File: src/rtl/dct_coef_serializer.sv
// dct_coef_serializer: captures a block of eight signed DCT coefficients,
// quantizes each by a rounding arithmetic right shift with saturation, and
// streams them Z0..Z7 over valid/ready through a two-bank buffer.
// Optional build macro: DCT_DEADZONE_EN forces |q| < THRESH to zero.
// Ports:
//   clk, rst              clock, synchronous active-high reset
//   coef_z0..coef_z7      signed IN_W-bit coefficients, valid with coef_valid
//   out_data/out_idx      quantized coefficient and its index 0..7
//   out_valid/out_ready   output handshake; out_last marks index 7
//   busy                  a bank is occupied
//   overflow              sticky: a block was dropped (cleared by rst only)
`timescale 1ns/1ps
module dct_coef_serializer #(
    parameter int IN_W   = 19,
    parameter int OUT_W  = 8,
    parameter int SHIFT  = 4,
    parameter int THRESH = 2
) (
    input  logic             clk,
    input  logic             rst,
    input  logic [IN_W-1:0]  coef_z0,
    input  logic [IN_W-1:0]  coef_z1,
    input  logic [IN_W-1:0]  coef_z2,
    input  logic [IN_W-1:0]  coef_z3,
    input  logic [IN_W-1:0]  coef_z4,
    input  logic [IN_W-1:0]  coef_z5,
    input  logic [IN_W-1:0]  coef_z6,
    input  logic [IN_W-1:0]  coef_z7,
    input  logic             coef_valid,
    output logic [OUT_W-1:0] out_data,
    output logic [2:0]       out_idx,
    output logic             out_valid,
    input  logic             out_ready,
    output logic             out_last,
    output logic             busy,
    output logic             overflow
);

    localparam int unsigned TW = IN_W + 1;
    localparam logic signed [TW-1:0] RND  = TW'((1 << SHIFT) >> 1);
    localparam logic signed [TW-1:0] QMAX = TW'((1 << (OUT_W - 1)) - 1);
    localparam logic signed [TW-1:0] QMIN = TW'(-(1 << (OUT_W - 1)));
`ifdef DCT_DEADZONE_EN
    localparam logic signed [TW-1:0] DZ   = TW'(THRESH);
`endif

    // Elaboration-time parameter sanity.
    if (OUT_W < 2 || OUT_W > IN_W || SHIFT < 0 || SHIFT >= IN_W || THRESH < 0) begin : g_bad_param
        $error("dct_coef_serializer: illegal parameter combination");
    end

    typedef enum logic {IDLE = 1'b0, SEND = 1'b1} state_t;

    // Rounding shift (floor of t >>> SHIFT), optional dead zone, saturation.
    function automatic logic [OUT_W-1:0] quant(input logic [IN_W-1:0] c);
        logic signed [TW-1:0] t;
        logic signed [TW-1:0] q;
        t = $signed({c[IN_W-1], c}) + RND;
        q = t >>> SHIFT;
`ifdef DCT_DEADZONE_EN
        if ((q < DZ) && (q > -DZ)) q = '0;
`endif
        if (q > QMAX)      q = QMAX;
        else if (q < QMIN) q = QMIN;
        return q[OUT_W-1:0];
    endfunction

    state_t           state_q, state_d;
    logic [2:0]       idx_q, idx_d;
    logic             act_full_q, act_full_d;
    logic             pend_full_q, pend_full_d;
    logic             overflow_q, overflow_d;
    logic             out_valid_q, out_valid_d;
    logic [OUT_W-1:0] out_data_q, out_data_d;
    logic [2:0]       out_idx_q, out_idx_d;
    logic             out_last_q, out_last_d;
    logic             busy_q, busy_d;
    logic [OUT_W-1:0] act_q [8];
    logic [OUT_W-1:0] act_d [8];
    logic [OUT_W-1:0] pend_q [8];
    logic [OUT_W-1:0] pend_d [8];
    logic [OUT_W-1:0] qv [8];

    logic accept, last_acc, pend_move, wr_act, wr_pend;

    // Quantize the incoming block.
    always_comb begin
        qv[0] = quant(coef_z0);
        qv[1] = quant(coef_z1);
        qv[2] = quant(coef_z2);
        qv[3] = quant(coef_z3);
        qv[4] = quant(coef_z4);
        qv[5] = quant(coef_z5);
        qv[6] = quant(coef_z6);
        qv[7] = quant(coef_z7);
    end

    // Next-state: streaming FSM, bank bookkeeping, capture steering, outputs.
    always_comb begin
        state_d     = state_q;
        idx_d       = idx_q;
        act_full_d  = act_full_q;
        pend_full_d = pend_full_q;
        overflow_d  = overflow_q;
        act_d       = act_q;
        pend_d      = pend_q;

        accept    = (state_q == SEND) && out_ready;
        last_acc  = accept && (idx_q == 3'd7);
        pend_move = last_acc && pend_full_q;
        // A bank freed on this edge is reusable by a capture on the same edge.
        wr_act    = coef_valid && (!act_full_q || (last_acc && !pend_full_q));
        wr_pend   = coef_valid && !wr_act && (!pend_full_q || pend_move);

        case (state_q)
            IDLE: begin
                if (act_full_q) begin
                    state_d = SEND;
                    idx_d   = 3'd0;
                end
            end
            SEND: begin
                if (accept) begin
                    if (idx_q == 3'd7) begin
                        act_full_d = 1'b0;
                        idx_d      = 3'd0;
                        if (pend_full_q) begin
                            act_d       = pend_q;
                            act_full_d  = 1'b1;
                            pend_full_d = 1'b0;
                        end else begin
                            state_d = IDLE;
                        end
                    end else begin
                        idx_d = idx_q + 3'd1;
                    end
                end
            end
            default: state_d = IDLE;
        endcase

        if (wr_act) begin
            act_d      = qv;
            act_full_d = 1'b1;
        end
        if (wr_pend) begin
            pend_d      = qv;
            pend_full_d = 1'b1;
        end
        if (coef_valid && !wr_act && !wr_pend) overflow_d = 1'b1;

        out_valid_d = (state_d == SEND);
        out_idx_d   = (state_d == SEND) ? idx_d : 3'd0;
        out_data_d  = (state_d == SEND) ? act_d[idx_d] : '0;
        out_last_d  = (state_d == SEND) && (idx_d == 3'd7);
        busy_d      = act_full_d || pend_full_d;
    end

    // Control and output registers.
    always_ff @(posedge clk) begin
        if (rst) begin
            state_q     <= IDLE;
            idx_q       <= 3'd0;
            act_full_q  <= 1'b0;
            pend_full_q <= 1'b0;
            overflow_q  <= 1'b0;
            out_valid_q <= 1'b0;
            out_data_q  <= '0;
            out_idx_q   <= 3'd0;
            out_last_q  <= 1'b0;
            busy_q      <= 1'b0;
        end else begin
            state_q     <= state_d;
            idx_q       <= idx_d;
            act_full_q  <= act_full_d;
            pend_full_q <= pend_full_d;
            overflow_q  <= overflow_d;
            out_valid_q <= out_valid_d;
            out_data_q  <= out_data_d;
            out_idx_q   <= out_idx_d;
            out_last_q  <= out_last_d;
            busy_q      <= busy_d;
        end
    end

    // Bank storage; contents are qualified by the full flags.
    always_ff @(posedge clk) begin
        act_q  <= act_d;
        pend_q <= pend_d;
    end

    assign out_valid = out_valid_q;
    assign out_data  = out_data_q;
    assign out_idx   = out_idx_q;
    assign out_last  = out_last_q;
    assign busy      = busy_q;
    assign overflow  = overflow_q;

endmodule

File: config.mk
export PLATFORM = asap7
export DESIGN_NAME = dct_coef_serializer
export DESIGN_NICKNAME = d
export VERILOG_FILES = /design/src/rtl/dct_coef_serializer.sv
export SDC_FILE = /design/constraint.sdc
export NUM_CORES = 1
export LEC_CHECK = 0
export ABC_AREA = 1
export BUFFER_PORTS_ARGS = -buffer_cell BUFx3_ASAP7_75t_R
export CAP_MARGIN = 5
export CORE_MARGIN = 1.2
export CORE_UTILIZATION = 50
export CORNER = TC
export CTS_CLUSTER_SIZE = 12
export DETAILED_ROUTE_END_ITERATION = 8
export PLACE_DENSITY_LB_ADDON = 0.2
export SYNTH_ARGS = -nofsm -noshare
export SYNTH_HDL_FRONTEND = slang
export SYNTH_SLANG_ARGS = --single-unit
File: constraint.sdc
# times in ps, capacitances in fF
create_clock -name clk -period 970 [get_ports clk]
set_input_delay 97 -clock clk [delete_from_list [all_inputs] [get_ports clk]]
set_output_delay 97 -clock clk [all_outputs]
set_load 5 [all_outputs]
==> results of run 1 <==
final cells by class:
| type | count | area, µm² | share of cell area |
|---|---|---|---|
| inverter | 164 | 7.377 | 0.03877 |
| timing repair buffer | 150 | 13.18 | 0.06926 |
| multi-input combinational | 1092 | 116.3 | 0.6111 |
| sequential | 148 | 43.16 | 0.2268 |
| clock inverter | 6 | 0.7290 | 0.003831 |
| clock buffer | 26 | 5.599 | 0.02942 |
| tap | 136 | 3.966 | 0.02084 |
logic make-up after synthesis:
group	share of synthesized area
AOI/OAI and AO/OA	0.2604
xor gates and xnor gates	0.08316
buffers and inverters	0.07102
DFF	0.2514
and+or+nand+nor	0.3339
Yosys cell counts (all sizes together):
master / instances
AND2: 42
AND3: 22
AND4: 5
AO21: 88
AO31: 2
AOI21: 92
AOI211: 7
AOI22: 2
BUF: 55
DFFHQN: 148
INV: 164
NAND2: 300
NAND3: 25
NOR2: 149
NOR3: 9
OA21: 6
OA211: 49
OAI21: 154
OR2: 49
OR3: 2
XNOR2: 20
XOR2: 69
worst paths after layout:
path                                      startpoint               endpoint  slack, ps
worst max-delay path            out_valid$_SDFF_PP0_    pend_q[4]$_DFFE_PP_        368
worst max register to register  out_valid$_SDFF_PP0_    pend_q[4]$_DFFE_PP_        368
worst min register to register  pend_q[57]$_DFFE_PP_   pend_q[57]$_DFFE_PP_         52
worst min-delay path                      coef_valid  act_full_q$_SDFF_PP0_         40
power by group through the flow:
| stage | combinational, µW | clock, µW | sequential [µW] |
|---|---|---|---|
| 6_report | 154 | 198 | 245 |
| 5_1_grt | 162 | 204 | 247 |
| 4_1_cts | 154 | 199 | 245 |
| 3_5_place_dp | 154 | 0 | 251 |
| 3_3_place_gp | 152 | 0 | 251 |
| 2_1_floorplan | 124 | 0 | 249 |
metal layers:
metal  GRT usage  share of wire
M6             0              0
M3        0.1757           0.47
M5       0.02062          0.026
M2        0.2215           0.44
M4       0.02106          0.066
M7             0              0
registers in the layout, summed over array words and instances, names as in the netlist:
| name | flops |
|---|---|
| out_idx | 3 |
| act_full_q | 1 |
| pend_full_q | 1 |
| pend_q | 64 |
| overflow | 1 |
| out_data | 8 |
| act_q | 64 |
| out_valid | 1 |
| out_last | 1 |
| busy | 1 |
| idx_q | 3 |
per-stage QoR:
stage	power, µW	std cells	worst slack, ps	hold WS [ps]
detailed placement	404.6	1690	329.6	51.84
global placement	402.9	1690	329.4	51.31
CTS	598.5	1722	365.2	37.40
finish	596.8	1722	367.9	39.74
floorplan	373.2	1459	562.8	50.17
global route	613.3	1722	342.5	35.08
worst reg2reg max path, stage by stage, from the launching register on:
cell and delay, ps:
DFFHQNx1 57, INVx3 14, AND3x4 28, AND3x4 30, NAND2x2 21, AND3x1 48
AND2x2 29, BUFx3 99, INVx2 117, BUFx3 77, AO21x1 52, OAI21x1 9
==> metrics.txt, run 1 <==
outcome=finished, final reports clean; vias in the first global route=11184; largest net degree at the start of global routing=roughly 110; max-cap violation count=0; Worst setup EP type=flip-flop; Hold Crit Depth=2; cells on worst reg2reg path=11; cell taking the most area after synthesis=DFFHQNx1; Max Fclk=1.661 GHz; Finished Cell Area=~190 µm²; worst-margin pin slew=roughly 250 ps; RSZ-0062 raised after global routing=no; syn nets=approximately 1600; commonest non-fill, non-tap cell in the layout=NAND2x1; ant diodes=0; worst-skew pair later-pin latency=85 ps; Buf/Inv on CP=4; Syn Area/Cell=0.1176 µm²; Row Count=68; Die H=20.93 µm; Cell Area, Placed=184.0 µm²; Placer Congestion=0.5644; # resized after CTS=0; fin crit period=602.1 ps; Syn Std Cell Area=approximately 170 µm²; post-synthesis sequential area ratio=0.2514; htree depth=4; CP max-delay cell=INVx2; Synth Instances=between 1000 and 1500; worst path arrival time=around 670 ps; Sw Ratio=0.2915; Vias=11747; Post-CTS Repair Setup Buffers=0; DR WL M4=around 210 µm; share of layout cells above drive strength 1=0.2894; IO Port Bufs=146; Clock power frac=0.332; Cell Pwr Density=around 3100 nW/µm²; DRC violations left=0; CTS root buf=BUFx4; Hold Fails Final Rpt=0; Worst path max stage delay=107 ps; final setup TNS=0 ps; maximum clock insertion buffer count=2; Internal=422.7 µW; grt total ovfl=0; post-synth top area share=0.2514; synth warn=1; Synth area leaders=DFFHQNx1 25%, NAND2x1 14%, OAI21x1 10%; sw power=approximately 170 µW; Leakage Power=0.1526 µW; Nets=approximately 1700; die span in x=20.93 µm; critical path class=flip-flop to flip-flop; Flop pwr share=0.411; Tcrit/Tclk final=0.6207; cell count along the critical path=11; DRT antenna net count=0; drt wl/cell=1.844 µm; initial DRC count=224; Ports=~170; # clock sinks=roughly 150; worst hold path type=input pin to flip-flop; most frequent cells in the layout=277 x NAND2x1, 155 x INVx1, 154 x OAI21x1, 149 x BUFx3, 148 x DFFHQNx1; initial core utilization=0.5062; delay-heaviest family, CP=buffers and inverters; worst IR drop on VDD=1276 µV; routed length on M2=1.387 mm; clk_skew=5.340 ps; DR pass1 iterations=3; Layout area overhead=10.87%; cts bufs inserted=17; Slew headroom=0.2039; routed wl M3=roughly 1.5 mm; Slew Limit Fails=0; total track usage=0.09024; final-layout fill cell count=1885; clk slew on worst S/H paths=between 15 and 20 ps; CTS tree=built; Routed WL=3.175 mm; die area=437.9 µm²; HPWL after DPL=around 2.5 mm; Yosys reg bits=between 100 and 150; CTS hold repair buffers=0; crit-path cells=INVx3 > AND3x4 > AND3x4 > NAND2x2 > AND3x1 > AND2x2 > BUFx3 > INVx2 > BUFx3 > AO21x1 > OAI21x1; Avg Vias per Cell=about 7; crit path max fanout=61; Setup crit start kind=flip-flop; core area=339.1 µm²; WP data required=1034 ps; share of total power in combinational logic=0.258; first-pass GRT wire length=5.240 mm; utilization after layout=0.5612; Cell variety after synth=32; final setup fails=0
No activity file was read; power rests on OpenSTA's default activity.
==> inputs of run 2 (changes only) <==
- ABC_AREA: 1 -> 0
- clock period: 970 -> 610 ps (I/O delays scaled with it)
==> run 2 against run 1 <==
- cell count fell by 18%
- global-route usage rose by 0.32 points
- non-clock buffer count up 17
- critical path type unchanged
- synthesized area shrank 15%
- first-iteration DRC count increased by 26%
- setup slack worse by 230 ps
- highest routed layer unchanged
==> metrics.txt, run 2 <==
die area=around 380 µm²; final-layout fill cell count=1525; RSZ-0062 raised after global routing=no; final setup TNS=0 ps; commonest non-fill, non-tap cell in the layout=BUFx3; HPWL after DPL=2.257 mm; syn nets=roughly 1300; CTS root buf=BUFx4; crit-path cells=OR2x2 > OR5x1 > BUFx6f > BUFx6f > NAND2x1 > AO21x1 > OA211x2 > OR5x1 > AO222x2; delay-heaviest family, CP=simple AND/OR/NAND/NOR gates; share of layout cells above drive strength 1=0.4170; worst-skew pair later-pin latency=87 ps; Finished Cell Area=~170 µm²; die span in x=19.48 µm; htree depth=4; Layout area overhead=13.75%; largest net degree at the start of global routing=45; post-synth top area share=0.2958; routed wl M3=1.396 mm; cell taking the most area after synthesis=DFFHQNx1; Slew Limit Fails=0; drt wl/cell=2.111 µm; synth cell count leaders=148 x DFFHQNx1, 120 x AO21x1, 114 x NAND2x1; commonest register cell after synthesis=DFFHQNx1; worst hold path type=input pin to flip-flop; ant diodes=0; Worst setup EP type=flip-flop; FF-to-FF setup slack=138 ps; pre-CTS setup slack=118.4 ps; Routed WL=about 3.0 mm; post-synthesis sequential area ratio=0.2958; routed length on M2=about 1.2 mm; first-pass GRT wire length=4.764 mm; Row Count=62; DR WL M4=254 µm; IO Port Bufs=146; maximum clock insertion buffer count=2; Placer Congestion=0.5732; DRC violations left=0; Synth Instances=1160; synth warn=1; Die H=19.48 µm; Compound-Gate Fraction of Synth Area=0.2908; Cells after DPL=1385; clk slew on worst S/H paths=17 ps; Cell Area, Placed=roughly 160 µm²; Post-CTS Repair Setup Buffers=0; clk_skew=6.809 ps; DRT antenna net count=0; Synth area leaders=DFFHQNx1 30%, AO21x1 7.2%, NAND2x1 6.8%; post-layout worst setup margin=~140 ps; final setup fails=0; critical path class=flip-flop to flip-flop; Syn Std Cell Area=145.9 µm²; Cell Pwr Density=5572 nW/µm²; core area=284.7 µm²; total track usage=0.09347; Avg Vias per Cell=7.703; Setup crit start kind=flip-flop; Ports=171; post-synthesis adder-cell area fraction=0.0008995; Nets=1438; initial DRC count=283; Hold Fails Final Rpt=0; multi-input logic area=93.92 µm²; Syn Area/Cell=0.1258 µm²; CP max-delay cell=OR5x1; CTS tree=built; max-cap violation count=0; Leakage Power=0.1425 µW; Slew headroom=0.4434; worst path arrival time=between 500 and 600 ps; count leader, synth=DFFHQNx1; Sequential Area=~43 µm²; Simple-Gate Fraction of Synth Area=0.2562; Tcrit/Tclk final=0.7739; largest family of logic cells by synthesized area=compound AO/OA/AOI/OAI gates; WP data required=687 ps; fin crit period=approximately 470 ps; Pwr Total=around 920 µW; async set-or-reset flop fraction in the synthesized netlist=0; Max Fclk=2.118 GHz; Worst path max stage delay=86 ps; most frequent cells in the layout=159 x BUFx3, 148 x DFFHQNx1, 119 x AO21x1, 114 x NAND2x1, 83 x INVx1; cts bufs inserted=17; initial core utilization=0.5123; Yosys reg bits=148; Buf/Inv on CP=2; DR pass1 iterations=4; # clock sinks=~150; Final Non-Filler Cells=about 1400; crit path max fanout=22; grt total ovfl=0; vias in the first global route=9900; outcome=finished, final reports clean; # resized after CTS=0; worst IR drop on VDD=around 2300 µV; Cell variety after synth=42; worst-margin pin slew=about 180 ps; Vias=10930; xor/xnor share of the synthesized area=0.09574
[run 2: cell count changes after synthesis, sizes merged, moves of 43 or more]
cell	previous run	this run
XOR2	69	26
OA21	6	68
NAND2	300	115
OAI21	154	26
INV	164	83
NOR2	149	21
[run 2: area by class of cell]
cell class,count,area share
Inverter,83,0.02188
Tap cell,124,0.02179
Clock inverter,11,0.01107
Sequential cell,148,0.2601
Clock buffer,21,0.02891
Multi-Input combinational cell,865,0.5660
Timing Repair Buffer,167,0.09032
[run 2: final timing paths]
kind / end / cells after the start / from
setup / recovery: out_data[1]$_SDFF_PP0_ / 9 / out_valid$_SDFF_PP0_
hold / removal: overflow$_SDFFE_PP0P_ / 3 / rst
setup reg to reg: out_data[1]$_SDFF_PP0_ / 9 / out_valid$_SDFF_PP0_
hold reg to reg: pend_q[29]$_DFFE_PP_ / 1 / pend_q[29]$_DFFE_PP_
[run 2: where the power goes]
| part | leakage, µW | switching [µW] | internal (µW) |
|---|---|---|---|
| Clock | 0.00883 | 130 | 178 |
| Combinational | 0.100 | 106 | 129 |
| Sequential | 0.0336 | 24.0 | 357 |
| Total | 0.142 | 260 | 664 |
[run 2: logic make-up after synthesis]
logic type | after synthesis
and+or+nand+nor | 397
AOI/OAI and AO/OA | 380
DFF | 148
buffers and inverters | 147
xor gates and xnor gates | 87
adders and majority gates | 1
[run 2: repair_timing]
action | in CTS | in global routing
hold endpoints to repair | 6 | 0
endpoints found under the setup margin | 0 | 0
hold buffers | 2 | 0
[run 2: tightest hold or removal path, cell delays in order]
cell and delay [ps]:
BUFx2 13, BUFx3 23, AOI21x1 10
[run 2: metrics by stage]
stage | utilization | hold WS, ps
after detailed placement | 0.5590 | 52.49
after CTS | 0.5828 | 8.271
after global placement | 0.5590 | 52.02
final | 0.5828 | 9.105
after floorplan | - | 50.68
after global routing | 0.5828 | 5.523
[run 2: metal layers]
metal  share of wire  global-route usage
M5             0.043             0.02749
M7                 0                   0
M4             0.085             0.02486
M3              0.47              0.1790
M2              0.41              0.2247
M6                 0                   0
==> inputs of run 3 (changes only) <==
- ABC_AREA: 0 -> 1
- clock period: 610 -> 450 ps (I/O delays scaled with it)
==> run 3 against run 2 <==
- core utilization fell by 1.6 points
- sequential share of layout area fell by 3.6 points
- critical endpoint is now out_data[7]$_SDFF_PP0_
- cell area rose by 16%
- largest cell class unchanged
- first-iteration DRC count fell by 31%
- setup slack got worse by 93 ps
- global-route usage fell by 0.25 points
==> metrics.txt, run 3 (same netlist as run 1, synthesis figures left out) <==
outcome=finished, final reports clean; # resized after CTS=0; Worst path max stage delay=between 50 and 60 ps; DRC violations left=0; Nets=1744; commonest non-fill, non-tap cell in the layout=NAND2x1; DR pass1 iterations=4; Internal=922.6 µW; routed length on M2=1.392 mm; die span in x=20.93 µm; post-layout worst setup margin=around 45 ps; Tcrit/Tclk final=0.8995; core area=around 340 µm²; cell mode on critical path=NAND2x2; final setup TNS=0 ps; Routed WL=3.257 mm; largest net degree at the start of global routing=105; initial core utilization=0.5062; Avg Vias per Cell=a little under 7; htree depth=4; grt total ovfl=0; clk_skew=around 6.1 ps; Layout area overhead=12.06%; share of layout cells above drive strength 1=0.2961; Cell Pwr Density=6748 nW/µm²; Die H=between 20 and 25 µm; crit path max fanout=24; Clock power frac=0.336; routed wl M3=~1.6 mm; DR WL M4=about 230 µm; vias in the first global route=about 11000; most frequent cells in the layout=277 x NAND2x1, 158 x BUFx3, 155 x INVx1, 154 x OAI21x1, 148 x DFFHQNx1; Setup crit start kind=flip-flop; Worst setup EP type=flip-flop; delay-heaviest family, CP=simple AND/OR/NAND/NOR gates; worst path arrival time=475 ps; die area=437.9 µm²; max-cap violation count=0; DRT antenna net count=0; total track usage=0.09092; fin crit period=a little over 400 ps; CTS root buf=BUFx4; Buf/Inv on CP=3; maximum clock insertion buffer count=2; clk slew on worst S/H paths=around 16 ps; worst-skew pair later-pin latency=85 ps; initial DRC count=196; # clock sinks=~150; Leakage Power=0.1572 µW; CP max-delay cell=INVx2; share of total power in combinational logic=0.257; Hold Fails Final Rpt=0; ant diodes=0; Flop pwr share=0.407; worst hold path type=input pin to flip-flop; Sw Ratio=0.2891; Vias=between 10000 and 15000; crit-path cells=INVx3 > AND3x4 > AND3x4 > NAND2x2 > NAND2x2 > NAND2x2 > INVx2 > BUFx3 > AO21x1 > NAND2x1 > AO21x1 > AND2x2 > NOR2x1; first-pass GRT wire length=5.296 mm; worst-margin pin slew=143.9 ps; drt wl/cell=1.875 µm; Placer Congestion=0.5562; cts bufs inserted=17; sw power=375.2 µW; worst IR drop on VDD=around 2800 µV; WP data required=520 ps; final setup fails=0; HPWL after DPL=2.548 mm; pre-CTS setup slack=39.60 ps; FF-to-FF setup slack=45 ps; IO Port Bufs=roughly 150; Slew headroom=0.5502; RSZ-0062 raised after global routing=no; Slew Limit Fails=0; critical path class=flip-flop to flip-flop; Row Count=68; Ports=171; Max Fclk=2.470 GHz; CTS tree=built
## run 3: per-layer routing
layer	GRT usage	part of all wire
M2	0.2232	0.43
M3	0.1794	0.48
M4	0.02008	0.072
M5	0.01868	0.023
M6	0	0
M7	0	0
## run 3: through the flow
step	utilization	total power (µW)	hold slack, ps	instances	instance area, µm²
detailed placement	0.5462	873.4	51.78	1698	185.2
CTS	0.5650	1303	0.2486	1731	191.6
floorplan	-	804.2	50.17	1459	171.6
global placement	0.5462	868.8	51.36	1698	185.2
global route	0.5673	1335	0.8589	1737	192.3
finish	0.5673	1298	3.629	1737	192.3
## run 3: worst reg2reg max path, delay by kind of cell (launching register included)
family	cells	stage delay, ps
simple gates	8	159
compound gates	2	51
buf+inv	3	124
flops	1	57
## run 3: path summary, 6_finish.rpt
check | depth (start not counted) | from | end
worst max-delay path | 13 | out_valid$_SDFF_PP0_ | out_data[7]$_SDFF_PP0_
worst min-delay path | 3 | rst | act_full_q$_SDFF_PP0_
worst max register to register | 13 | out_valid$_SDFF_PP0_ | out_data[7]$_SDFF_PP0_
worst min register to register | 1 | pend_q[62]$_DFFE_PP_ | pend_q[62]$_DFFE_PP_
## run 3: what timing repair did
action	CTS	global route
hold endpoints to repair	1	0
hold buffers	1	0
setup buffers	0	5
endpoints found under the setup margin	0	7
## run 3: power by group through the flow
| stage | logic, µW | registers (µW) | clock network [µW] |
|---|---|---|---|
| floorplan | 267 | 537 | 0 |
| global placement | 328 | 540 | 0 |
| detailed placement | 332 | 541 | 0 |
| CTS | 334 | 529 | 440 |
| global route | 351 | 532 | 451 |
| finish | 333 | 529 | 436 |
## run 3: layout make-up
type	instances	area, µm²
Tap cell	136	3.966
Timing Repair Buffer	165	15.24
Clock inverter	5	0.4666
Multi-Input combinational cell	1092	116.3
Fill cell	1876	146.7
Inverter	164	7.377
Clock buffer	27	5.847
Sequential cell	148	43.16
